### config.mk
export PLATFORM = asap7
export DESIGN_NAME = mem_arbiter
export DESIGN_NICKNAME = d
export VERILOG_FILES = /design/src/rtl/mem_arbiter.sv
export SDC_FILE = /design/constraint.sdc
export NUM_CORES = 1
export LEC_CHECK = 0
export ABC_AREA = 1
export BUFFER_PORTS_ARGS = -buffer_cell BUFx2_ASAP7_75t_R
export CORE_ASPECT_RATIO = 0.8
export CORE_MARGIN = 1.2
export CORE_UTILIZATION = 58
export CORNER = TC
export DETAILED_ROUTE_END_ITERATION = 16
export PLACE_DENSITY = 0.87
export SETUP_SLACK_MARGIN = 20.0
export SYNTH_ARGS = -nofsm -noshare
export SYNTH_HDL_FRONTEND = slang
export SYNTH_SLANG_ARGS = --single-unit
### constraint.sdc
# times in ps, capacitances in fF
create_clock -name clk -period 2260 [get_ports clk]
set_input_delay 678 -clock clk [delete_from_list [all_inputs] [get_ports clk]]
set_output_delay 678 -clock clk [all_outputs]
set_load 10 [all_outputs]
### src/rtl/mem_arbiter.sv
// rtl/mem_arbiter.sv - round-robin icache/dcache arbiter for a single word-wide memory port
// Serialises whole-line refills and write-backs as word beats and returns assembled lines.
module mem_arbiter #(
    parameter int ADDR_WID  = 32,
    parameter int WORD_WID  = 32,
    parameter int BURST_LEN = 4
) (
    input  logic                          clk,
    input  logic                          rst,
    input  logic                          i_req,
    input  logic [ADDR_WID-1:0]           i_addr,
    output logic                          i_done,
    input  logic                          d_req,
    input  logic                          d_we,
    input  logic [ADDR_WID-1:0]           d_addr,
    input  logic [WORD_WID*BURST_LEN-1:0] d_wline,
    output logic                          d_done,
    output logic [WORD_WID*BURST_LEN-1:0] line_out,
    output logic                          busy,
    output logic                          mem_req,
    output logic                          mem_we,
    output logic [ADDR_WID-1:0]           mem_addr,
    output logic [WORD_WID-1:0]           mem_wdata,
    input  logic                          mem_ack,
    input  logic [WORD_WID-1:0]           mem_rdata
);
    localparam int LINE_WID = WORD_WID * BURST_LEN;
    localparam int OFF      = $clog2(4 * BURST_LEN);
    localparam int BEAT_W   = (BURST_LEN > 1) ? $clog2(BURST_LEN) : 1;
    localparam logic [BEAT_W-1:0] LAST_BEAT = BEAT_W'(BURST_LEN - 1);

    typedef enum logic [1:0] {IDLE, ACCESS, RESP} state_t;

    state_t              state;
    logic                owner_d;       // 1 = dcache owns the current transfer
    logic                last_grant_d;  // 1 = dcache was served last
    logic                we_q;
    logic [ADDR_WID-1:0] base;
    logic [LINE_WID-1:0] wline;
    logic [LINE_WID-1:0] line_buf;
    logic [LINE_WID-1:0] line_merge;
    logic [BEAT_W-1:0]   beat;
    logic [BEAT_W-1:0]   next_beat;
    logic [ADDR_WID-1:0] next_addr;
    logic [ADDR_WID-1:0] i_base;
    logic [ADDR_WID-1:0] d_base;
    logic                grant_d;
    logic                unused_addr_bits;

    assign i_base           = {i_addr[ADDR_WID-1:OFF], {OFF{1'b0}}};
    assign d_base           = {d_addr[ADDR_WID-1:OFF], {OFF{1'b0}}};
    assign unused_addr_bits = ^{i_addr[OFF-1:0], d_addr[OFF-1:0]};

    always_comb begin
        grant_d    = d_req && (!i_req || !last_grant_d);
        next_beat  = beat + 1'b1;
        next_addr  = base + (ADDR_WID'(next_beat) << 2);
        line_merge = line_buf;
        line_merge[int'(beat)*WORD_WID +: WORD_WID] = mem_rdata;
    end

    always_ff @(posedge clk or posedge rst) begin
        if (rst) begin
            state        <= IDLE;
            mem_req      <= 1'b0;
            mem_we       <= 1'b0;
            mem_addr     <= '0;
            mem_wdata    <= '0;
            i_done       <= 1'b0;
            d_done       <= 1'b0;
            busy         <= 1'b0;
            line_out     <= '0;
            last_grant_d <= 1'b0;
            owner_d      <= 1'b0;
            we_q         <= 1'b0;
            base         <= '0;
            wline        <= '0;
            line_buf     <= '0;
            beat         <= '0;
        end else begin
            case (state)
                IDLE: begin
                    if (i_req || d_req) begin
                        owner_d <= grant_d;
                        base    <= grant_d ? d_base : i_base;
                        we_q    <= grant_d && d_we;
                        if (grant_d && d_we)
                            wline <= d_wline;
                        beat    <= '0;
                        busy    <= 1'b1;
                        state   <= ACCESS;
                    end
                end
                ACCESS: begin
                    // First ACCESS cycle loads beat 0 onto the port; acks before that are ignored.
                    if (!mem_req) begin
                        mem_req   <= 1'b1;
                        mem_we    <= we_q;
                        mem_addr  <= base;
                        mem_wdata <= wline[WORD_WID-1:0];
                    end else if (mem_ack) begin
                        if (!we_q)
                            line_buf <= line_merge;
                        if (beat == LAST_BEAT) begin
                            mem_req <= 1'b0;
                            mem_we  <= 1'b0;
                            state   <= RESP;
                            if (owner_d)
                                d_done <= 1'b1;
                            else
                                i_done <= 1'b1;
                            if (!we_q)
                                line_out <= line_merge;
                        end else begin
                            beat      <= next_beat;
                            mem_addr  <= next_addr;
                            mem_wdata <= wline[int'(next_beat)*WORD_WID +: WORD_WID];
                        end
                    end
                end
                RESP: begin
                    i_done       <= 1'b0;
                    d_done       <= 1'b0;
                    last_grant_d <= owner_d;
                    busy         <= 1'b0;
                    state        <= IDLE;
                end
                default: state <= IDLE;
            endcase
        end
    end
endmodule

==> results of run 1 <==
## stage by stage
stage / hold WS, ps / power (mW) / cell area [µm²] / instances
finish: 55.77 / 1.436 / 416.8 / 3436
global route: 56.86 / 1.479 / 416.8 / 3436
CTS: 56.09 / 1.434 / 415.9 / 3434
detailed placement: 56.54 / 1.267 / 406.1 / 3390
global placement: 56.48 / 1.252 / 406.1 / 3390
floorplan: 54.79 / 1.151 / 382.1 / 2934
## routing by layer
metal | vias to the layer above | global-route usage | routed length [µm]
M4 | 297 | 0.04766 | 1168
M5 | 4 | 0.02870 | 331
M3 | 1943 | 0.2554 | 3950
M1 | 8888 | - | -
M6 | 0 | 0 | 1
M7 | - | 0 | 0
M2 | 13710 | 0.2887 | 2568
## synthesized netlist by cell type
| master | instances | area share |
|---|---|---|
| BUFx4f | 6 | 0.0019 |
| NAND2x2 | 2 | 0.00080 |
| INVx5 | 1 | 0.00028 |
| BUFx3 | 50 | 0.012 |
| OAI21x1 | 269 | 0.087 |
| BUFx4 | 1 | 0.00028 |
| NOR2x2 | 1 | 0.00040 |
| INVx3 | 1 | 0.00020 |
| OA21x2 | 1 | 0.00028 |
| BUFx6f | 7 | 0.0028 |
| OR3x1 | 2 | 0.00048 |
| DFFASRHQNx1 | 454 | 0.48 |
| TIELOx1 | 1 | 0.00012 |
| NAND2x1 | 310 | 0.075 |
| AND2x2 | 15 | 0.0036 |
| NAND3x2 | 2 | 0.0016 |
| AOI21x1 | 102 | 0.033 |
| OAI22x1 | 31 | 0.012 |
| INVx2 | 2 | 0.00032 |
| OR2x2 | 1 | 0.00024 |
| INVx1 | 300 | 0.036 |
| AO21x1 | 294 | 0.071 |
| NOR3x2 | 1 | 0.00080 |
| NAND3x1 | 193 | 0.085 |
| TIEHIx1 | 1 | 0.00012 |
| NOR2x1 | 303 | 0.073 |
| BUFx2 | 129 | 0.026 |
## worst register-to-register path, stage delays in order, from the launching register on
cell and delay [ps]:
DFFASRHQNx1 66, BUFx6f 83, INVx2 153, NAND2x1 165, BUFx3 110, OAI21x1 61, NAND2x1 26, OAI21x1 17
## final cells by class
cell class	count	area (µm²)
Sequential cell	454	172.1
Timing Repair Buffer	445	34.32
Fill cell	2878	200.1
Tie cell	456	19.95
Multi-Input combinational cell	1527	161.1
Clock inverter	9	0.6998
Clock buffer	35	9.142
Tap cell	206	6.007
Inverter	304	13.49
## worst max path at each step
stage             from                         to  slack, ps  cells past startpoint
2_1_floorplan      rst       base[10]$_DFFE_PP0P_        316                      1
3_3_place_gp   mem_ack  line_out[119]$_DFFE_PP0P_       1066                      8
3_5_place_dp   mem_ack  line_out[119]$_DFFE_PP0P_       1058                      8
4_1_cts        mem_ack  line_out[119]$_DFFE_PP0P_       1159                      8
5_1_grt        mem_ack  line_out[119]$_DFFE_PP0P_       1130                      8
6_report       mem_ack  line_out[119]$_DFFE_PP0P_       1145                      8
## report_power, final
group	total [mW]	switching, mW	internal (mW)	leakage, nW
clock network	0.169	0.0831	0.0859	14.9
logic	0.782	0.548	0.234	158
registers	0.485	0.0810	0.404	79.0
total	1.44	0.712	0.724	252
## kinds of logic (layout without fill, tap and decap cells)
group / Yosys count / in the layout
other: 2 / 456
AOI/OAI and AO/OA: 697 / 697
buffers and inverters: 497 / 793
and+or+nand+nor: 830 / 830
DFF: 454 / 454
## flip-flops by register name (all words and copies together) (netlist names)
name	cells
d_done	1
line_out	128
owner_d	1
line_buf	96
state	2
mem_addr	30
mem_req	1
base	28
last_grant_d	1
mem_we	1
busy	1
mem_wdata	32
wline	128
we_q	1
beat	2
i_done	1
==> metrics.txt, run 1 <==
run status=complete, but fails checks; failing checks=max-slew violations; CP bufs+invs=4; Crit path top cell by count=BUFx3; Slew HR=-0.4714; CTS H-Tree Depth=1; CTS buffer count=24; Crit Path Category=input port to flop; most frequent cells in the layout=DFFASRHQNx1 (454), TIEHIx1 (454), BUFx2 (419), NAND2x1 (310), NOR2x1 (303); root buf cell=BUFx8; Worst Max-Slew Pin Slew=470.8 ps; RSZ-0062 raised after global routing=false; fmax=896.7 MHz; XOR/XNOR Fraction of Synth Area=0; initial core utilization=0.5873; Post-CTS Setup Bufs=0; critical path capture point type=flop; worst path cell trace=BUFx2, NAND3x2, NOR3x2, BUFx3, BUFx3, BUFx3, NOR2x1, NOR2x1; setup_tns=0 ps; worst-case reg-to-reg path depth=7; final WL=8.019 mm; Worst setup SP type=input port; final setup fails=0; Max stage delay on crit path=122 ps; simple-gate share of the synthesized area=0.2414; Core Util, Final=0.6756; gpl congestion=0.5820; Top Ports=427; global-route wire length before repair=12.47 mm; Post-DP HPWL=5.606 mm; flop-to-flop setup slack=1566 ps; Worst Hold Launch=line_out[56]$_DFFE_PP0P_; Worst Hold Class=flop to flop; Mapped Cells=2,480; VDD IR-drop max=2.097 mV; PortBufs=416; CP delay by family, top=buffers and inverters; DR vias=24,840; TritonCTS clock tree=built; drt initial violations=715; drc violations=0; Worst Setup Slack, final=1145 ps; max cap viols=0; number of gates resized after CTS=0; clock sink total=454; crit-path max FO=62; Crit Reg-Reg Startpoint=beat[0]$_DFFE_PP0P_; reg2reg end=line_out[54]$_DFFE_PP0P_; Die Y=24.75 µm; Wirelength per Cell=2.334 µm; Leak=251.6 nW; Final Hold Fails=0; post-synthesis sequential area ratio=0.4750; Overflow after GRT=0; Ant. Diodes=0; share of cells above drive strength 1=0.1604; Compound-Gate Fraction of Synth Area=0.2032; period utilisation layout=0.4935; Worst-path clk slew=18 ps; main combinational cell family by area after synthesis=simple AND/OR/NAND/NOR gates; pin count of the biggest net entering global routing=152; Routed Antenna Nets=0; min Tclk post-route=1115 ps; adder-cell share of the synthesized area=0; Post-Syn Area per Cell=0.1461 µm²; Skew-Pair Late Insertion Delay=98 ps; YS warnings=1; CP Data Arrival Time=1187 ps; Die W=30.34 µm; Nets=3,442; row count=82; worst slack at placement=1058 ps; vias per cell=7.229; vias in the first global route=23,100; core area=616.9 µm²; cts hold-fix bufs=0; Netlist cell types=27; clk buf depth=3; Hold Path Stages=1; Pins Over Slew Limit=145; Global Route Usage Sum=0.1261; Worst Skew=11.53 ps; Worst path slowest cell=BUFx3; first-pass iteration count of the detailed router=4; register bit total from synthesis=454; Cell Area, Synth=362.3 µm²; Min-Delay Endpoint=line_out[56]$_DFFE_PP0P_; data required time at the worst endpoint=2332 ps; Die Area=751.1 µm²; Layout area overhead=15.04%; PD cells=3445 nW/µm²
Note: power is estimated with default switching activity, not from simulation.
==> run 2: changes to the inputs <==
==> constraint.sdc (replaced) <==
# times in ps, capacitances in fF
create_clock -name clk -period 1100 [get_ports clk]
set_input_delay 330 -clock clk [delete_from_list [all_inputs] [get_ports clk]]
set_output_delay 330 -clock clk [all_outputs]
set_load 10 [all_outputs]
==> metrics.txt, run 2 (synthesized netlist as in run 1, its figures left out) <==
Crit Reg-Reg Startpoint=beat[1]$_DFFE_PP0P_; Hold Path Stages=1 (unchanged); drc violations=0 (unchanged); DR vias=24,680 (-0.63%); Max stage delay on crit path=101 ps (-21 ps); Ant. Diodes=0 (unchanged); Nets=3,443 (+0.029%); Worst Skew=12.69 ps (+1.157 ps); PortBufs=416 (unchanged); Crit Path Category=flop to output pin; number of gates resized after CTS=0 (unchanged); min Tclk post-route=678.0 ps; Leak=252.4 nW (+0.31%); CP delay by family, top=buffers and inverters; PD cells=7107 nW/µm² (+110%); cts hold-fix bufs=0 (unchanged); Final Hold Fails=0 (unchanged); share of cells above drive strength 1=0.1606 (+0.0002599); fill cell count=2,950 (+2.5%); drt initial violations=643 (-10%); hold slack=54.83 ps (-0.9456 ps); Die Area=751.1 µm² (unchanged); period utilisation layout=0.6164; pin count of the biggest net entering global routing=131 (-14%); M4 usage in global routing=0.04776 (+0.0001015); worst path cell trace=INVx5, BUFx2; final setup fails=0 (unchanged); Slew HR=-0.1260 (+0.3454); Wirelength per Cell=2.328 µm (-0.27%); final WL=8.000 mm (-0.24%); Worst Hold Class=flop to flop; max cap viols=0 (unchanged); crit-path max FO=36 (-42%); vias per cell=7.182 (-0.66%); flop-to-flop setup slack=548 ps (-1019 ps); reg2reg end=line_out[86]$_DFFE_PP0P_; data required time at the worst endpoint=770 ps (-1562 ps); Pins Over Slew Limit=75 (-48%); global-route wire length before repair=12.49 mm (+0.22%); fmax=1475 MHz; RSZ-0062 raised after global routing=false; Die Y=24.75 µm (unchanged); clk buf depth=3 (unchanged); critical path capture point type=output pin; Worst Hold Launch=base[27]$_DFFE_PP0P_; crit path launch=mem_req$_DFFE_PP0P_; Worst Max-Slew Pin Slew=360.3 ps (-110.5 ps); Worst-path clk slew=25 ps (+8 ps); Die W=30.34 µm (unchanged); top flop regs=line_out x128, wline x128, line_buf x96; M2 Track Usage GR=0.2956 (+0.006847); Skew-Pair Late Insertion Delay=99 ps (about the same); worst-case reg-to-reg path depth=7 (unchanged); vias in the first global route=23,060 (-0.17%); Min-Delay Endpoint=mem_addr[27]$_DFFE_PP0P_; CP bufs+invs=2 (-2); Post-DP HPWL=5.597 mm (-0.15%); Overflow after GRT=0 (unchanged); core area=616.9 µm² (unchanged); Routed Antenna Nets=0 (unchanged); CTS H-Tree Depth=1 (unchanged); initial core utilization=0.5873 (unchanged); run status=complete, but fails checks; TritonCTS clock tree=built; Worst path slowest cell=DFFASRHQNx1; setup_tns=0 ps (unchanged); VDD IR-drop max=4.538 mV (+120%); Post-CTS Setup Bufs=0 (unchanged); row count=82 (unchanged); CTS buffer count=24 (unchanged); Top Ports=427 (unchanged); gpl congestion=0.5751 (-1.2%); failing checks=max-slew violations; CP Data Arrival Time=348 ps (-839 ps); Worst setup SP type=flop; Layout area overhead=15.20%; most frequent cells in the layout=DFFASRHQNx1 (454), TIEHIx1 (454), BUFx2 (417), NAND2x1 (310), NOR2x1 (303); grt peak-use layer=M2; root buf cell=BUFx8; Global Route Usage Sum=0.1260 (-0.0001316); first-pass iteration count of the detailed router=4 (unchanged); clock sink total=454 (unchanged); GR Layer Usage M3=0.2514 (-0.003984)
-- run 2: changes by cell type in the layout (fill, tap and decap cells not counted), moves of 2 or more --
cell    change
BUFx2       -2
BUFx6f      +3
BUFx8       +4
INVx3       -3
INVx4       -3
INVx6       +2
-- run 2: layout make-up --
type / count / area [µm²] / share of cell area
clock buffer: 38 / 9.900 / 0.02372
clock inverter: 6 / 0.5395 / 0.001293
inverter: 304 / 13.54 / 0.03245
multi-input combinational: 1527 / 161.1 / 0.3860
sequential: 454 / 172.1 / 0.4124
tap: 206 / 6.007 / 0.01439
tie: 456 / 19.95 / 0.04779
timing repair buffer: 446 / 34.23 / 0.08203
-- run 2: worst max-delay path by stage --
stage                                        to  slack [ps]  cells after the start
after floorplan            base[10]$_DFFE_PP0P_         144                      1
after global placement    wline[66]$_DFFE_PP0P_         408                      8
after detailed placement  wline[99]$_DFFE_PP0P_         404                      8
after CTS                               mem_req         432                      2
after global routing                    mem_req         413                      2
final                                   mem_req         422                      2
-- run 2: where the power goes --
group          switching (mW)  internal [mW]
combinational            1.12          0.485
sequential              0.166          0.829
clock                   0.170          0.190
total                    1.46           1.51
-- run 2: through the flow --
stage	instance area (µm²)	util	power (mW)	worst slack, ps	cells
2_1_floorplan	382.2	-	2.359	144.3	2934
3_3_place_gp	406.5	0.6589	2.574	408.2	3392
3_5_place_dp	406.5	0.6589	2.601	404.1	3392
4_1_cts	416.9	0.6758	2.957	431.9	3436
5_1_grt	417.4	0.6765	3.054	413.4	3437
6_report	417.4	0.6765	2.966	422.0	3437
-- run 2: worst register-to-register path, stage by stage, from the launching register on --
cell and delay [ps]:
DFFASRHQNx1 60, BUFx3 60, INVx3 116, NAND2x1 124, BUFx3 87, OAI21x1 52, NAND2x1 24, OAI21x1 17
-- run 2: routing by layer --
metal | wire (µm) | share of wire | vias to the layer above
M1 | - | - | 8890
M2 | 2656 | 0.33 | 13610
M3 | 3893 | 0.49 | 1887
M4 | 1141 | 0.14 | 288
M5 | 308 | 0.039 | 4
M6 | 0 | 0 | 0
M7 | 0 | 0 | -
==> run 3: changes to the inputs <==
--- a/config.mk
+++ b/config.mk
@@ -5,14 +5,14 @@
 export SDC_FILE = /design/constraint.sdc
 export NUM_CORES = 1
 export LEC_CHECK = 0
-export ABC_AREA = 1
+export ABC_AREA = 0
 export BUFFER_PORTS_ARGS = -buffer_cell BUFx2_ASAP7_75t_R
 export CORE_ASPECT_RATIO = 0.8
 export CORE_MARGIN = 1.2
-export CORE_UTILIZATION = 58
+export CORE_UTILIZATION = 51
 export CORNER = TC
 export DETAILED_ROUTE_END_ITERATION = 16
-export PLACE_DENSITY = 0.87
+export PLACE_DENSITY = 0.83
 export SETUP_SLACK_MARGIN = 20.0
 export SYNTH_ARGS = -nofsm -noshare
 export SYNTH_HDL_FRONTEND = slang
==> constraint.sdc (replaced) <==
# times in ps, capacitances in fF
create_clock -name clk -period 623 [get_ports clk]
set_input_delay 186.9 -clock clk [delete_from_list [all_inputs] [get_ports clk]]
set_output_delay 186.9 -clock clk [all_outputs]
set_load 10 [all_outputs]
==> metrics.txt, run 3 <==
run status=finished, final reports clean; Compound-Gate Fraction of Synth Area=0.1988 (-0.004363); fmax=2243 MHz; Cell Area, Synth=307.1 µm² (-15%); cell accounting for the most synthesized area=DFFASRHQNx1; most frequent cell after synthesis=DFFASRHQNx1; critical path capture point type=output pin; Die W=29.84 µm (-1.7%); vias in the first global route=19,830 (-14%); Worst setup SP type=flop; Crit Path Category=flop to output pin; register bit total from synthesis=454 (unchanged); setup_tns=0 ps (unchanged); Final Hold Fails=0 (unchanged); CP Data Arrival Time=259 ps (-89 ps); Overflow after GRT=0 (unchanged); drc violations=0 (unchanged); row count=80 (-2.4%); CTS buffer count=24 (unchanged); Global Route Usage Sum=0.1138 (-0.01219); Worst Hold Launch=line_out[45]$_DFFE_PP0P_; Leak=231.3 nW (-8.3%); Layout area overhead=18.09%; cts hold-fix bufs=0 (unchanged); final WL=7.047 mm (-12%); period utilisation layout=0.7157; number of gates resized after CTS=0 (unchanged); CTS H-Tree Depth=1 (unchanged); PD cells=12,350 nW/µm² (+74%); min Tclk post-route=445.9 ps; XOR/XNOR Fraction of Synth Area=0 (unchanged); root buf cell=BUFx8; asr flop ratio synth=1.000 (unchanged); Core Util, Final=0.6132 (-0.06328); global-route wire length before repair=10.86 mm (-13%); Hold Path Stages=1 (unchanged); post-synthesis sequential area ratio=0.5604 (+0.08537); Die Y=24.35 µm (-1.6%); commonest cells in the netlist=DFFASRHQNx1 (454), INVx1 (361), AND3x1 (257); Ant. Diodes=0 (unchanged); Die Area=726.4 µm² (-3.3%); Worst-path clk slew=19 ps (-6 ps); PortBufs=416 (unchanged); Mapped Cells=2,030 (-18%); gpl congestion=0.5540 (-3.7%); flop-to-flop setup slack=189 ps (-359 ps); VDD IR-drop max=9.485 mV (+110%); simple-gate share of the synthesized area=0.1437 (-0.09776); fill cell count=2,822 (-4.3%); hold slack=56.82 ps (+1.992 ps); drt initial violations=750 (+17%); data required time at the worst endpoint=436 ps (-334 ps); max cap viols=0 (unchanged); share of cells above drive strength 1=0.2484 (+0.08777); most frequent cells in the layout=DFFASRHQNx1 (454), TIEHIx1 (454), BUFx2 (418), INVx1 (360), AND3x1 (257); YS warnings=1 (unchanged); prevailing post-synth register cell=DFFASRHQNx1; Min-Delay Endpoint=line_out[45]$_DFFE_PP0P_; clock sink total=454 (unchanged); worst-case reg-to-reg path depth=4 (-3); first-pass iteration count of the detailed router=4 (unchanged); Slew HR=0.2110 (+0.3369); top flop regs=line_out x128, wline x128, line_buf x96; initial core utilization=0.5193 (-0.06795); Post-CTS Setup Bufs=0 (unchanged); Wirelength per Cell=2.334 µm (+0.28%); core area=591.4 µm² (-4.1%); Crit Reg-Reg Startpoint=beat[1]$_DFFE_PP0P_; Routed Antenna Nets=0 (unchanged); Worst Hold Class=flop to flop; RSZ-0062 raised after global routing=false; TritonCTS clock tree=built; main combinational cell family by area after synthesis=compound AO/OA/AOI/OAI gates; Netlist cell types=33 (+22%); clk buf depth=3 (unchanged); Synth area leaders=DFFASRHQNx1 (56%), AND3x1 (7.3%), NAND2x1 (6.4%); adder-cell share of the synthesized area=0 (unchanged); Skew-Pair Late Insertion Delay=101 ps (+2 ps); DR vias=21,560 (-13%); crit-path max FO=7 (-81%); Finished Layout Cells=3,019 (-12%); Worst Skew=10.95 ps (-1.740 ps); Worst Max-Slew Pin Slew=252.5 ps (-107.8 ps); final setup fails=0 (unchanged); Synth top area share=0.5604 (+0.08537); pin count of the biggest net entering global routing=116 (-11%); Top Ports=427 (unchanged); Nets=3,030 (-12%); Placed Cells=2,975 (-12%); reg2reg end=line_buf[34]$_DFFE_PP0P_; Post-Syn Area per Cell=0.1513 µm² (+3.6%); vias per cell=7.141 (-0.57%); Pins Over Slew Limit=0 (-100%); Post-DP HPWL=4.908 mm (-12%)
==> run 3: where the power goes <==
group	switching (mW)	internal, mW
Combinational	1.39	0.736
Clock	0.304	0.291
Sequential	0.289	1.47
==> run 3: logic make-up after synthesis <==
kind of cell | Yosys count
AO/OA/AOI/OAI | 554
flip-flops | 454
other | 2
buffers and inverters | 522
AND/OR/NAND/NOR | 498
==> run 3: layout make-up <==
type                            count  area (µm²)  area share
Inverter                          365       16.21     0.04471
Sequential cell                   454       172.1      0.4746
Timing Repair Buffer              447       33.80     0.09319
Clock inverter                     14       1.239    0.003417
Tie cell                          456       19.95     0.05500
Clock buffer                       30       8.311     0.02292
Multi-Input combinational cell   1052       105.2      0.2900
Tap cell                          201       5.861     0.01616
==> run 3: metal layers <==
layer | up-vias | routed length (µm) | global-route usage
M2 | 11700 | 2201 | 0.2627
M7 | - | 0 | 0
M4 | 279 | 1086 | 0.04183
M6 | 0 | 18 | 0.002679
M5 | 8 | 310 | 0.02625
M1 | 7683 | - | -
M3 | 1884 | 3430 | 0.2293
==> run 3: critical path, stage by stage, from the launching register on <==
cell and delay [ps]:
DFFASRHQNx1 92, INVx4 23, BUFx2 45
==> run 3: worst max-delay path by stage <==
stage / slack [ps] / startpoint / cells after the start / to
after floorplan: 24 / rst / 1 / base[10]$_DFFE_PP0P_
after global placement: 138 / d_req / 5 / base[6]$_DFFE_PP0P_
final: 177 / mem_req$_DFFE_PP0P_ / 2 / mem_req
after CTS: 177 / mem_req$_DFFE_PP0P_ / 2 / mem_req
after detailed placement: 132 / d_req / 5 / base[8]$_DFFE_PP0P_
after global routing: 167 / beat[1]$_DFFE_PP0P_ / 6 / line_buf[69]$_DFFE_PP0P_
==> run 3: stage by stage <==
| step | total power [mW] | setup slack, ps | area [µm²] |
|---|---|---|---|
| 2_1_floorplan | 3.570 | 23.52 | 327.0 |
| 4_1_cts | 4.483 | 176.7 | 362.6 |
| 3_5_place_dp | 3.896 | 132.4 | 353.1 |
| 5_1_grt | 4.610 | 166.7 | 362.6 |
| 6_report | 4.478 | 177.1 | 362.6 |
| 3_3_place_gp | 3.864 | 138.0 | 353.1 |
